===== src/rtl/hilo_pkg.sv =====
// -----------------------------------------------------------------------------
// hilo_pkg
// Shared definitions for the HI/LO divide controller: request op codes, the
// controller FSM state encoding, the iteration count of the bit-serial divider
// and a conditional two's-complement helper used for sign handling.
// -----------------------------------------------------------------------------
package hilo_pkg;

  // Request op codes carried on req_op
  localparam logic [1:0] OP_DIV  = 2'b00;
  localparam logic [1:0] OP_DIVU = 2'b01;
  localparam logic [1:0] OP_MTHI = 2'b10;
  localparam logic [1:0] OP_MTLO = 2'b11;

  // One quotient bit per RUN cycle
  localparam int         DIV_ITERS = 32;
  localparam logic [4:0] LAST_ITER = 5'(DIV_ITERS - 1);

  typedef enum logic [1:0] {
    ST_IDLE = 2'd0,
    ST_LOAD = 2'd1,
    ST_RUN  = 2'd2,
    ST_FIN  = 2'd3
  } state_t;

  // Two's-complement negate when requested, pass-through otherwise
  function automatic logic [31:0] neg_if(input logic [31:0] value, input logic negate);
    logic [31:0] result;
    if (negate) begin
      result = 32'd0 - value;
    end else begin
      result = value;
    end
    return result;
  endfunction

endpackage


===== src/rtl/hilo_div_ctrl_div_core.sv =====
// -----------------------------------------------------------------------------
// div_core
// Unsigned restoring shift/subtract divider, one quotient bit per step.
// The quotient register starts out holding the dividend; each step shifts its
// top bit into the partial remainder and shifts the new quotient bit in at the
// bottom. A zero divisor always "fits", giving an all-ones quotient and the
// dividend as remainder.
//
// Ports:
//   clock, reset       rising-edge clock, synchronous active-high reset
//   load               capture dividend/divisor, clear remainder and count
//   step               perform one iteration
//   dividend, divisor  unsigned operands (sampled on load)
//   quotient,remainder current results (final after 32 steps)
//   count              iterations completed since load (wraps to 0 after 32)
// -----------------------------------------------------------------------------
module div_core
  import hilo_pkg::*;
(
  input  logic        clock,
  input  logic        reset,
  input  logic        load,
  input  logic        step,
  input  logic [31:0] dividend,
  input  logic [31:0] divisor,
  output logic [31:0] quotient,
  output logic [31:0] remainder,
  output logic [4:0]  count
);

  logic [31:0] quo_r;
  logic [31:0] rem_r;
  logic [31:0] dsr_r;
  logic [4:0]  count_r;

  logic [32:0] partial_s;
  logic [31:0] diff_s;
  logic        fits_s;

  // Trial subtraction for the current iteration
  always_comb begin
    partial_s = {rem_r, quo_r[31]};
    // When the divisor fits the difference is below the divisor, so 32 bits suffice
    diff_s    = partial_s[31:0] - dsr_r;
    fits_s    = (partial_s >= {1'b0, dsr_r});
  end

  // Datapath and iteration counter registers
  always_ff @(posedge clock) begin
    if (reset) begin
      quo_r   <= 32'd0;
      rem_r   <= 32'd0;
      dsr_r   <= 32'd0;
      count_r <= 5'd0;
    end else if (load) begin
      quo_r   <= dividend;
      rem_r   <= 32'd0;
      dsr_r   <= divisor;
      count_r <= 5'd0;
    end else if (step) begin
      if (fits_s) begin
        rem_r <= diff_s;
      end else begin
        rem_r <= partial_s[31:0];
      end
      quo_r   <= {quo_r[30:0], fits_s};
      count_r <= count_r + 5'd1;
    end else begin
      quo_r   <= quo_r;
      rem_r   <= rem_r;
      dsr_r   <= dsr_r;
      count_r <= count_r;
    end
  end

  assign quotient  = quo_r;
  assign remainder = rem_r;
  assign count     = count_r;

endmodule


===== src/rtl/hilo_div_ctrl.sv =====
// -----------------------------------------------------------------------------
// hilo_div_ctrl
// HI/LO register owner with a multi-cycle signed/unsigned divider.
// DIV/DIVU run IDLE -> LOAD -> RUN (32 cycles) -> FIN -> IDLE; hi/lo are written
// on the edge leaving FIN and done pulses for the following cycle. MTHI/MTLO
// write hi/lo directly when accepted in IDLE. All sign handling lives here;
// div_core only ever sees magnitudes.
//
// Optional feature: define HILO_DIV_ZERO_TRAP_EN to add the div_zero output.
// A zero divisor then returns LOAD -> IDLE with hi/lo untouched and pulses
// done and div_zero together.
//
// Ports:
//   clock, reset        rising-edge clock, synchronous active-high reset
//   req_valid, req_op   request and op code (DIV, DIVU, MTHI, MTLO)
//   rs_data, rt_data    dividend / move source, divisor
//   req_ready           high when a request would be accepted this cycle
//   stall               divide in flight
//   hi, lo              remainder / quotient registers
//   done                one-cycle pulse when a divide retires
//   div_zero            divide-by-zero pulse (HILO_DIV_ZERO_TRAP_EN only)
// -----------------------------------------------------------------------------
module hilo_div_ctrl
  import hilo_pkg::*;
(
  input  logic        clock,
  input  logic        reset,
  input  logic        req_valid,
  input  logic [1:0]  req_op,
  input  logic [31:0] rs_data,
  input  logic [31:0] rt_data,
  output logic        req_ready,
  output logic        stall,
  output logic [31:0] hi,
  output logic [31:0] lo,
  output logic        done
`ifdef HILO_DIV_ZERO_TRAP_EN
  ,
  output logic        div_zero
`endif
);

  state_t      state_r;
  state_t      state_s;

  logic        signed_r;
  logic [31:0] rs_r;
  logic [31:0] rt_r;
  logic        q_neg_r;
  logic        r_neg_r;
  logic [31:0] hi_r;
  logic [31:0] lo_r;
  logic        done_r;

  logic        accept_s;
  logic        is_div_s;
  logic        rs_neg_s;
  logic        rt_neg_s;
  logic [31:0] rs_mag_s;
  logic [31:0] rt_mag_s;
  logic        core_load_s;
  logic        core_step_s;
  logic        fin_s;
  logic        trap_s;

  logic [31:0] core_quo_s;
  logic [31:0] core_rem_s;
  logic [4:0]  core_count_s;

  // Handshake and operand magnitude decode
  always_comb begin
    req_ready = (state_r == ST_IDLE) && !reset;
    accept_s  = req_valid && req_ready;
    is_div_s  = (req_op == OP_DIV) || (req_op == OP_DIVU);
    // Sign flags only matter for DIV; DIVU operands go through raw
    rs_neg_s  = signed_r && rs_r[31];
    rt_neg_s  = signed_r && rt_r[31];
    rs_mag_s  = neg_if(rs_r, rs_neg_s);
    rt_mag_s  = neg_if(rt_r, rt_neg_s);
  end

  // Next-state and datapath control
  always_comb begin
    state_s     = state_r;
    core_load_s = 1'b0;
    core_step_s = 1'b0;
    fin_s       = 1'b0;
    trap_s      = 1'b0;
    case (state_r)
      ST_IDLE: begin
        if (accept_s && is_div_s) begin
          state_s = ST_LOAD;
        end else begin
          state_s = ST_IDLE;
        end
      end
      ST_LOAD: begin
`ifdef HILO_DIV_ZERO_TRAP_EN
        if (rt_r == 32'd0) begin
          trap_s  = 1'b1;
          state_s = ST_IDLE;
        end else begin
          core_load_s = 1'b1;
          state_s     = ST_RUN;
        end
`else
        core_load_s = 1'b1;
        state_s     = ST_RUN;
`endif
      end
      ST_RUN: begin
        core_step_s = 1'b1;
        // The counter reads LAST_ITER while the 32nd step is being taken
        if (core_count_s == LAST_ITER) begin
          state_s = ST_FIN;
        end else begin
          state_s = ST_RUN;
        end
      end
      ST_FIN: begin
        fin_s   = 1'b1;
        state_s = ST_IDLE;
      end
      default: begin
        state_s = ST_IDLE;
      end
    endcase
  end

  // FSM state register
  always_ff @(posedge clock) begin
    if (reset) begin
      state_r <= ST_IDLE;
    end else begin
      state_r <= state_s;
    end
  end

  // Raw operand capture on the accepting edge; the requester may drop them afterwards
  always_ff @(posedge clock) begin
    if (reset) begin
      rs_r     <= 32'd0;
      rt_r     <= 32'd0;
      signed_r <= 1'b0;
    end else if (accept_s && is_div_s) begin
      rs_r     <= rs_data;
      rt_r     <= rt_data;
      signed_r <= (req_op == OP_DIV);
    end else begin
      rs_r     <= rs_r;
      rt_r     <= rt_r;
      signed_r <= signed_r;
    end
  end

  // Result sign flags, latched as the core is loaded
  always_ff @(posedge clock) begin
    if (reset) begin
      q_neg_r <= 1'b0;
      r_neg_r <= 1'b0;
    end else if (core_load_s) begin
      q_neg_r <= rs_neg_s ^ rt_neg_s;
      r_neg_r <= rs_neg_s;
    end else begin
      q_neg_r <= q_neg_r;
      r_neg_r <= r_neg_r;
    end
  end

  // HI/LO registers: divide retire or direct moves, otherwise hold
  always_ff @(posedge clock) begin
    if (reset) begin
      hi_r <= 32'd0;
      lo_r <= 32'd0;
    end else if (fin_s) begin
      lo_r <= neg_if(core_quo_s, q_neg_r);
      hi_r <= neg_if(core_rem_s, r_neg_r);
    end else if (accept_s && (req_op == OP_MTHI)) begin
      hi_r <= rs_data;
      lo_r <= lo_r;
    end else if (accept_s && (req_op == OP_MTLO)) begin
      hi_r <= hi_r;
      lo_r <= rs_data;
    end else begin
      hi_r <= hi_r;
      lo_r <= lo_r;
    end
  end

  // Retire pulse
  always_ff @(posedge clock) begin
    if (reset) begin
      done_r <= 1'b0;
    end else begin
      done_r <= fin_s || trap_s;
    end
  end

`ifdef HILO_DIV_ZERO_TRAP_EN
  logic div_zero_r;

  // Divide-by-zero pulse, coincident with done
  always_ff @(posedge clock) begin
    if (reset) begin
      div_zero_r <= 1'b0;
    end else begin
      div_zero_r <= trap_s;
    end
  end

  assign div_zero = div_zero_r;
`endif

  div_core u_div_core (
    .clock     (clock),
    .reset     (reset),
    .load      (core_load_s),
    .step      (core_step_s),
    .dividend  (rs_mag_s),
    .divisor   (rt_mag_s),
    .quotient  (core_quo_s),
    .remainder (core_rem_s),
    .count     (core_count_s)
  );

  assign stall = (state_r != ST_IDLE);
  assign hi    = hi_r;
  assign lo    = lo_r;
  assign done  = done_r;

endmodule


===== config.mk =====
export PLATFORM = ihp-sg13g2
export DESIGN_NAME = hilo_div_ctrl
export DESIGN_NICKNAME = d
export VERILOG_FILES = /design/src/rtl/hilo_pkg.sv /design/src/rtl/hilo_div_ctrl_div_core.sv /design/src/rtl/hilo_div_ctrl.sv
export SDC_FILE = /design/constraint.sdc
export NUM_CORES = 1
export LEC_CHECK = 0
export ABC_AREA = 1
export BUFFER_PORTS_ARGS = -buffer_cell sg13g2_buf_1
export CAP_MARGIN = 30
export CORE_ASPECT_RATIO = 2
export CORE_MARGIN = 20
export CORE_UTILIZATION = 25
export DETAILED_ROUTE_END_ITERATION = 8
export PLACE_DENSITY = 0.49
export REMOVE_ABC_BUFFERS = 1
export SYNTH_ARGS = -nofsm -noshare
export SYNTH_HDL_FRONTEND = slang
export SYNTH_SLANG_ARGS = --single-unit

===== constraint.sdc =====
create_clock -name clock -period 4.45 [get_ports clock]
set_input_delay 0.2225 -clock clock [delete_from_list [all_inputs] [get_ports clock]]
set_output_delay 0.2225 -clock clock [all_outputs]
set_load 0.1 [all_outputs]

# [Word level (Yosys, flattened, before mapping)]
# Cells that the tools add are included.
[totals] word_cells=64 out_inout_bits=67 latch_bits=0 memories=0 rom_bits=0 ramBits=0 input_bits=69 regBits=235
[op_classes] n_div=0 n_mul=0 bitwise=1 mux=18 n_lt_le_gt_ge=1 reduce_logical=17 shifts=0 addsub=6 n_eq_ne=8
[op_table] operator="32-bit two-way mux" n=12
[op_table] operator="1-bit by 32-bit subtractor with 32-bit output, first input constant" n=4
[op_table] operator="33-bit by 32-bit greater-or-equal comparator with 1-bit output" n=1
[op_table] operator="32-bit subtractor" n=1
[op_table] operator="2-bit equality test, second input constant" n=4
[op_table] operator="2-bit case mux with 4 select lines" n=1
[op_table] operator="2-bit nonzero test" n=4
[op_table] operator="1-bit logical AND" n=7
[op_table] operator="5-bit by 1-bit adder with 5-bit output, second input constant" n=1
[op_table] operator="5-bit equality test, second input constant" n=1
[op_table] operator="1-bit two-way mux" n=5
[op_table] operator="2-bit by 1-bit equality test with 1-bit output, second input constant" n=2
[op_table] operator="2-bit zero test" n=2
[op_table] operator="2-bit != test, second input constant" n=1
[op_table] operator="2-bit AND reduction" n=1
[op_table] operator="2-bit OR reduction" n=1
[op_table] operator="1-bit zero test" n=1
[op_table] operator="1-bit logical OR" n=1
[op_table] operator="1-bit XOR" n=1

# [Logic depth before layout (Yosys ltp)]
[logic_depth] word_depth=7 depth_mapped=40 ltp_nobuf=38

# [Cells and area by module]
# From an unflattened synthesis, not the netlist that was laid out.
[unflattened] cells_unflattened=1952 hier_area_um2=26707.6
[by_module_without_submodules] module="hilo_div_ctrl" seq_area_each_um2=6564.5 cells_per_inst=1124 n_inst=1 area_each_um2=15273.3
[by_module_without_submodules] module="div_core" seq_area_each_um2=4947.9 cells_per_inst=828 n_inst=1 area_each_um2=11434.3

# [Worst setup path after synthesis]
# Ideal clock, no wire load.
[synth_timing] path_kind="register to register" from="register rs_r[0]" to="register u_div_core.quo_r[31] (netlist: u_div_core.quotient[31])" setup_time_ns=0.138 required_time_ns=4.312 synth_period_minus_slack_ns=2.697 setup_slack_ns=1.753 path_stages_with_launch=33 t_arrival_ns=2.558 n_path_buf=1 path_cell_list="dfrbpq_1 > buf_8 > nor2_2 > nand3_1 > nor2_2 > inv_2 > nor3_2 > nand3_1 > nor2_2 > inv_2 > nor3_2 > nand2b_2 > nor2_2 > inv_2 > nor2_2 > inv_2 > nor3_2 > nand3_1 > nor2_2 > inv_4 > nor3_2 > inv_2 > nor3_2 > inv_2 > nor3_2 > inv_2 > nor2_2 > inv_2 > nor2_2 > inv_2 > o21ai_1 > nand3_1 > a221oi_1"
[synth_via] elab_chain_len=3
[synth_lines] item="from (decl)" line="hilo_div_ctrl.sv:47" source="logic [31:0] rs_r;"
[synth_lines] item="from (signal assigned)" line="hilo_div_ctrl.sv:146" source="rs_r <= rs_data;"
[synth_lines] item="from (signal assigned)" line="hilo_div_ctrl.sv:150" source="rs_r <= rs_r;"
[synth_lines] item="1-bit by 32-bit subtractor with 32-bit output" line="hilo_pkg.sv:30" source="result = 32'd0 - value;"
[synth_lines] item="32-bit two-way mux" line="hilo_pkg.sv:29" source="if (negate) begin"
[synth_lines] item="32-bit two-way mux" line="hilo_div_ctrl_div_core.sv:55" source="end else if (load) begin"
[synth_lines] item="to (signal assigned)" line="hilo_div_ctrl_div_core.sv:56" source="quo_r <= dividend;"
[synth_lines] item="to (signal assigned)" line="hilo_div_ctrl_div_core.sv:66" source="quo_r <= {quo_r[30:0], fits_s};"
[synth_lines] item="to (signal assigned)" line="hilo_div_ctrl_div_core.sv:69" source="quo_r <= quo_r;"
[synth_lines] item="to (decl)" line="hilo_div_ctrl_div_core.sv:31" source="logic [31:0] quo_r;"
# Every way passes these cells.
# A chain may end at the register's enable or synchronous reset.

# [Worst setup path in the final report]
[layout_timing] from="register u_div_core.quo_r[0] (netlist: u_div_core.quotient[0])" to="register lo_r[31] (netlist: lo[31])"
[layout_via] elab_chain_len=3
[layout_lines] item="1-bit by 32-bit subtractor with 32-bit output" line="hilo_pkg.sv:30"
[layout_lines] item="32-bit two-way mux" line="hilo_pkg.sv:29"
[layout_lines] item="32-bit two-way mux" line="hilo_div_ctrl.sv:175" source="end else if (fin_s) begin"
[layout_lines] item="to (signal assigned)" line="hilo_div_ctrl.sv:176" source="lo_r <= neg_if(core_quo_s, q_neg_r);"
[layout_lines] item="to (signal assigned)" line="hilo_div_ctrl.sv:180" source="lo_r <= lo_r;"
[layout_lines] item="to (signal assigned)" line="hilo_div_ctrl.sv:183" source="lo_r <= rs_data;"
[layout_lines] item="to (decl)" line="hilo_div_ctrl.sv:52" source="logic [31:0] lo_r;"
# Every way passes these cells.

==> run_results.csv <==
group,metric,value,unit
grt,grt_max_degree,9,
grt,use_metal2,17.4,%
clocking,worstSkewPairLatency,270,ps
floorplanning,rows,120,
timing,slew_violations,0,
setup_path,crit_path_end,"lo[31]$_SDFFE_PP0P_",
route,routed_via_density,5.70,
timing,clock.fmax,280,MHz
clocking,cts_buffers,39,
cells_and_area,mostFrequentLayoutCell,"nand2_1",
logic_synthesis,synth_ff_type,"dfrbpq_1",
timing,hold_viol,0,
place,dp_slack,789,ps
clocking,clock-sinks,235,
cells_and_area,final_cell_mix,"363 x nand2_1, 280 x buf_1, 251 x o21ai_1",
grt,grt_overflow,0,
setup_path,criticalPathCategory,"flip-flop to flip-flop",
route,post_drt_wl_per_cell,26.9,µm
logic_synthesis,synthCells,1925,
route,drt-total-wl,62300,µm
run,maxCapViolCount,0,
route,ant_nets,0,
grt,antenna_found_initial,0,
logic_synthesis,ys_types,31,
logic_synthesis,ys_ff_latch,235,
route,vias,13200,
grt,metal4_usage,0.0570,%
setup_path,r2r_setup_slack,880,ps
power_and_ir_drop,vdd_drop_max,13200,µV
setup_path,worstSetupEndpointType,"flip-flop",
cells_and_area,area_growth,16.3,%
floorplanning,core_area,104000,µm²
setup_path,required,4590,ps
grt,grt_busiest_layer,"Metal2",
setup_path,reg2regPathDepth,27,
grt,track_usage,6.08,%
clocking,clockRootBuffer,"buf_16",
setup_path,cp_max_fo,5,
timing,fin_crit_sh,80.1,%
outcome,status,"completed",
clocking,clk_path_buf_depth,3,
timing,worst_slew_pin_slew,712,ps
floorplanning,fp.dieH,498,µm
logic_synthesis,synth.area.top_cells,"dfrbpq_1 44%, nand2_1 10%, o21ai_1 8.7%",
setup_path,critPathMaxStageDelay,290,ps
grt,grt_pass1_vias,13000,
logic_synthesis,ys_seq_area_share,43.9,%
clocking,clk_pin_slew,30,ps
timing,rsz0062_at_grt,"false",
timing,fin_ws,884,ps
floorplanning,io_pins,136,
place,gp_congestion,0.494,
logic_synthesis,syn_area,26200,µm²
grt,metal3_usage,7.87,%
setup_path,critPathSlowestCell,"dfrbpq_1",
power_and_ir_drop,p_per_area,193,nW/µm²
logic_synthesis,synthDominantCellAreaShare,43.9,%
floorplanning,tap_cells,0,
setup_path,startpoint_type,"flip-flop",
route,drc,0,
place,numPortBuffers,135,
setup_path,reg2reg_from,"u_div_core.quotient[0]$_SDFFE_PP0P_",
clocking,cts_resized,0,
place,dp_hpwl,51900,µm
floorplanning,die-area,134000,µm²
hold_path,hold_class,"input port to flip-flop",
logic_synthesis,synth_largest_area_cell,"dfrbpq_1",
timing,min_period,3570,ps
timing,fin_worst_skew,5.57,ps
cells_and_area,final_nets,2381,
route,drt_first_iter_violations,749,
cells_and_area,post-route-util,29.4,%
timing,slew_headroom,71.6,%
clocking,tritoncts,"done",
setup_path,cp.arrival,3710,ps
floorplanning,initial_core_util,25.3,%
setup_path,cp-startpoint,"u_div_core.quotient[0]$_SDFFE_PP0P_",
power_and_ir_drop,leakagePower,4660,nW
cells_and_area,layout-drive-gt1-share,4.28,%
logic_synthesis,synth_warnings,1,
cells_and_area,antennaDiodeCount,0,
floorplanning,die_w,269,µm
timing,drv_fanout,0,
timing,setup_viol,0,
clocking,h-tree-depth,3,
logic_synthesis,post_synth.cell_area_avg,13.6,µm²
setup_path,rr_endpoint,"lo[31]$_SDFFE_PP0P_",
clocking,cts_setup_buffers,0,
power_and_ir_drop,power,5.89,mW
clocking,cts-hold-fix-buffers,0,
route,drt-pass1-iter-count,5,
grt,grt_pass1_wl,94000,µm
-- worst max-delay path: cells and delay by family, from the launching register on --
kind | cells | cell delay (ps)
compound gates | 5 | 610
buf+inv | 4 | 230
flops | 1 | 290
simple gates | 18 | 2270
-- flip-flops by register name, indices dropped and copies added (netlist names), 2 cells and up --
register / flops
u_div_core.count: 5
lo: 32
rs_r: 32
u_div_core.quotient: 32
rt_r: 32
u_div_core.dsr_r: 32
state_r: 2
hi: 32
u_div_core.remainder: 32
-- synth_stat cells (3+ instances only) --
cell      number
nand2_1      363
o21ai_1      251
dfrbpq_1     235
a21oi_1      183
inv_1        165
buf_1        152
nor2_1       135
nand3_1      105
xnor2_1       97
a22oi_1       63
nand2b_1      28
xor2_1        25
nor3_2        17
nor2_2        16
nor2b_1       16
nand3b_1      14
inv_2         11
buf_4          9
nor3_1         8
a21o_1         7
buf_8          5
nand2_2        5
a21oi_2        3
nand2b_2       3
-- worst min path at each step --
stage,start,to,slack (ps),cells after the start
global placement,hi[0]$_SDFFE_PP0P_,hi[0]$_SDFFE_PP0P_,290,2
global route,rt_data[16],rt_r[16]$_SDFFE_PP0P_,60,3
CTS,rt_data[16],rt_r[16]$_SDFFE_PP0P_,70,3
detailed placement,hi[1]$_SDFFE_PP0P_,hi[1]$_SDFFE_PP0P_,300,2
finish,rt_data[16],rt_r[16]$_SDFFE_PP0P_,110,3
floorplan,reset,hi[0]$_SDFFE_PP0P_,280,1
-- layout make-up --
| type | instances | area [µm²] |
|---|---|---|
| Fill cell | 7155 | 73100 |
| Multi-Input combinational cell | 1344 | 12400 |
| Sequential cell | 235 | 11500 |
| Timing Repair Buffer | 280 | 2030 |
| Clock buffer | 42 | 1910 |
| Tie cell | 235 | 1710 |
| Inverter | 177 | 989 |
-- metal layers --
layer | wire, µm | share of wire (%)
Metal5 | 0 | 0
Metal4 | 2040 | 3.3
Metal3 | 22600 | 36
Metal2 | 37600 | 60
-- power breakdown --
| part | switching (mW) | internal, mW |
|---|---|---|
| clock network | 0.694 | 1.37 |
| registers | 0.0378 | 2.95 |
| logic | 0.569 | 0.260 |
| total | 1.30 | 4.58 |
-- stage by stage --
step                hold WS, ps  area [µm²]  instances  TNS, ps
floorplan                   275       26600       1991   -13820
global placement            295       28600       2271        0
global route               60.5       30500       2313        0
CTS                        67.6       30500       2313        0
finish                      113       30500       2313        0
detailed placement          298       28600       2271        0
-- cell families after synthesis --
logic type,after synthesis,share of synthesized area [%]
xor+xnor,122,6.75
other cells,1,0.0277
buf+inv,345,8.99
simple gates,713,22.1
compound gates,509,18.2
flops,235,43.9
Power figures use the tool's default switching activity.
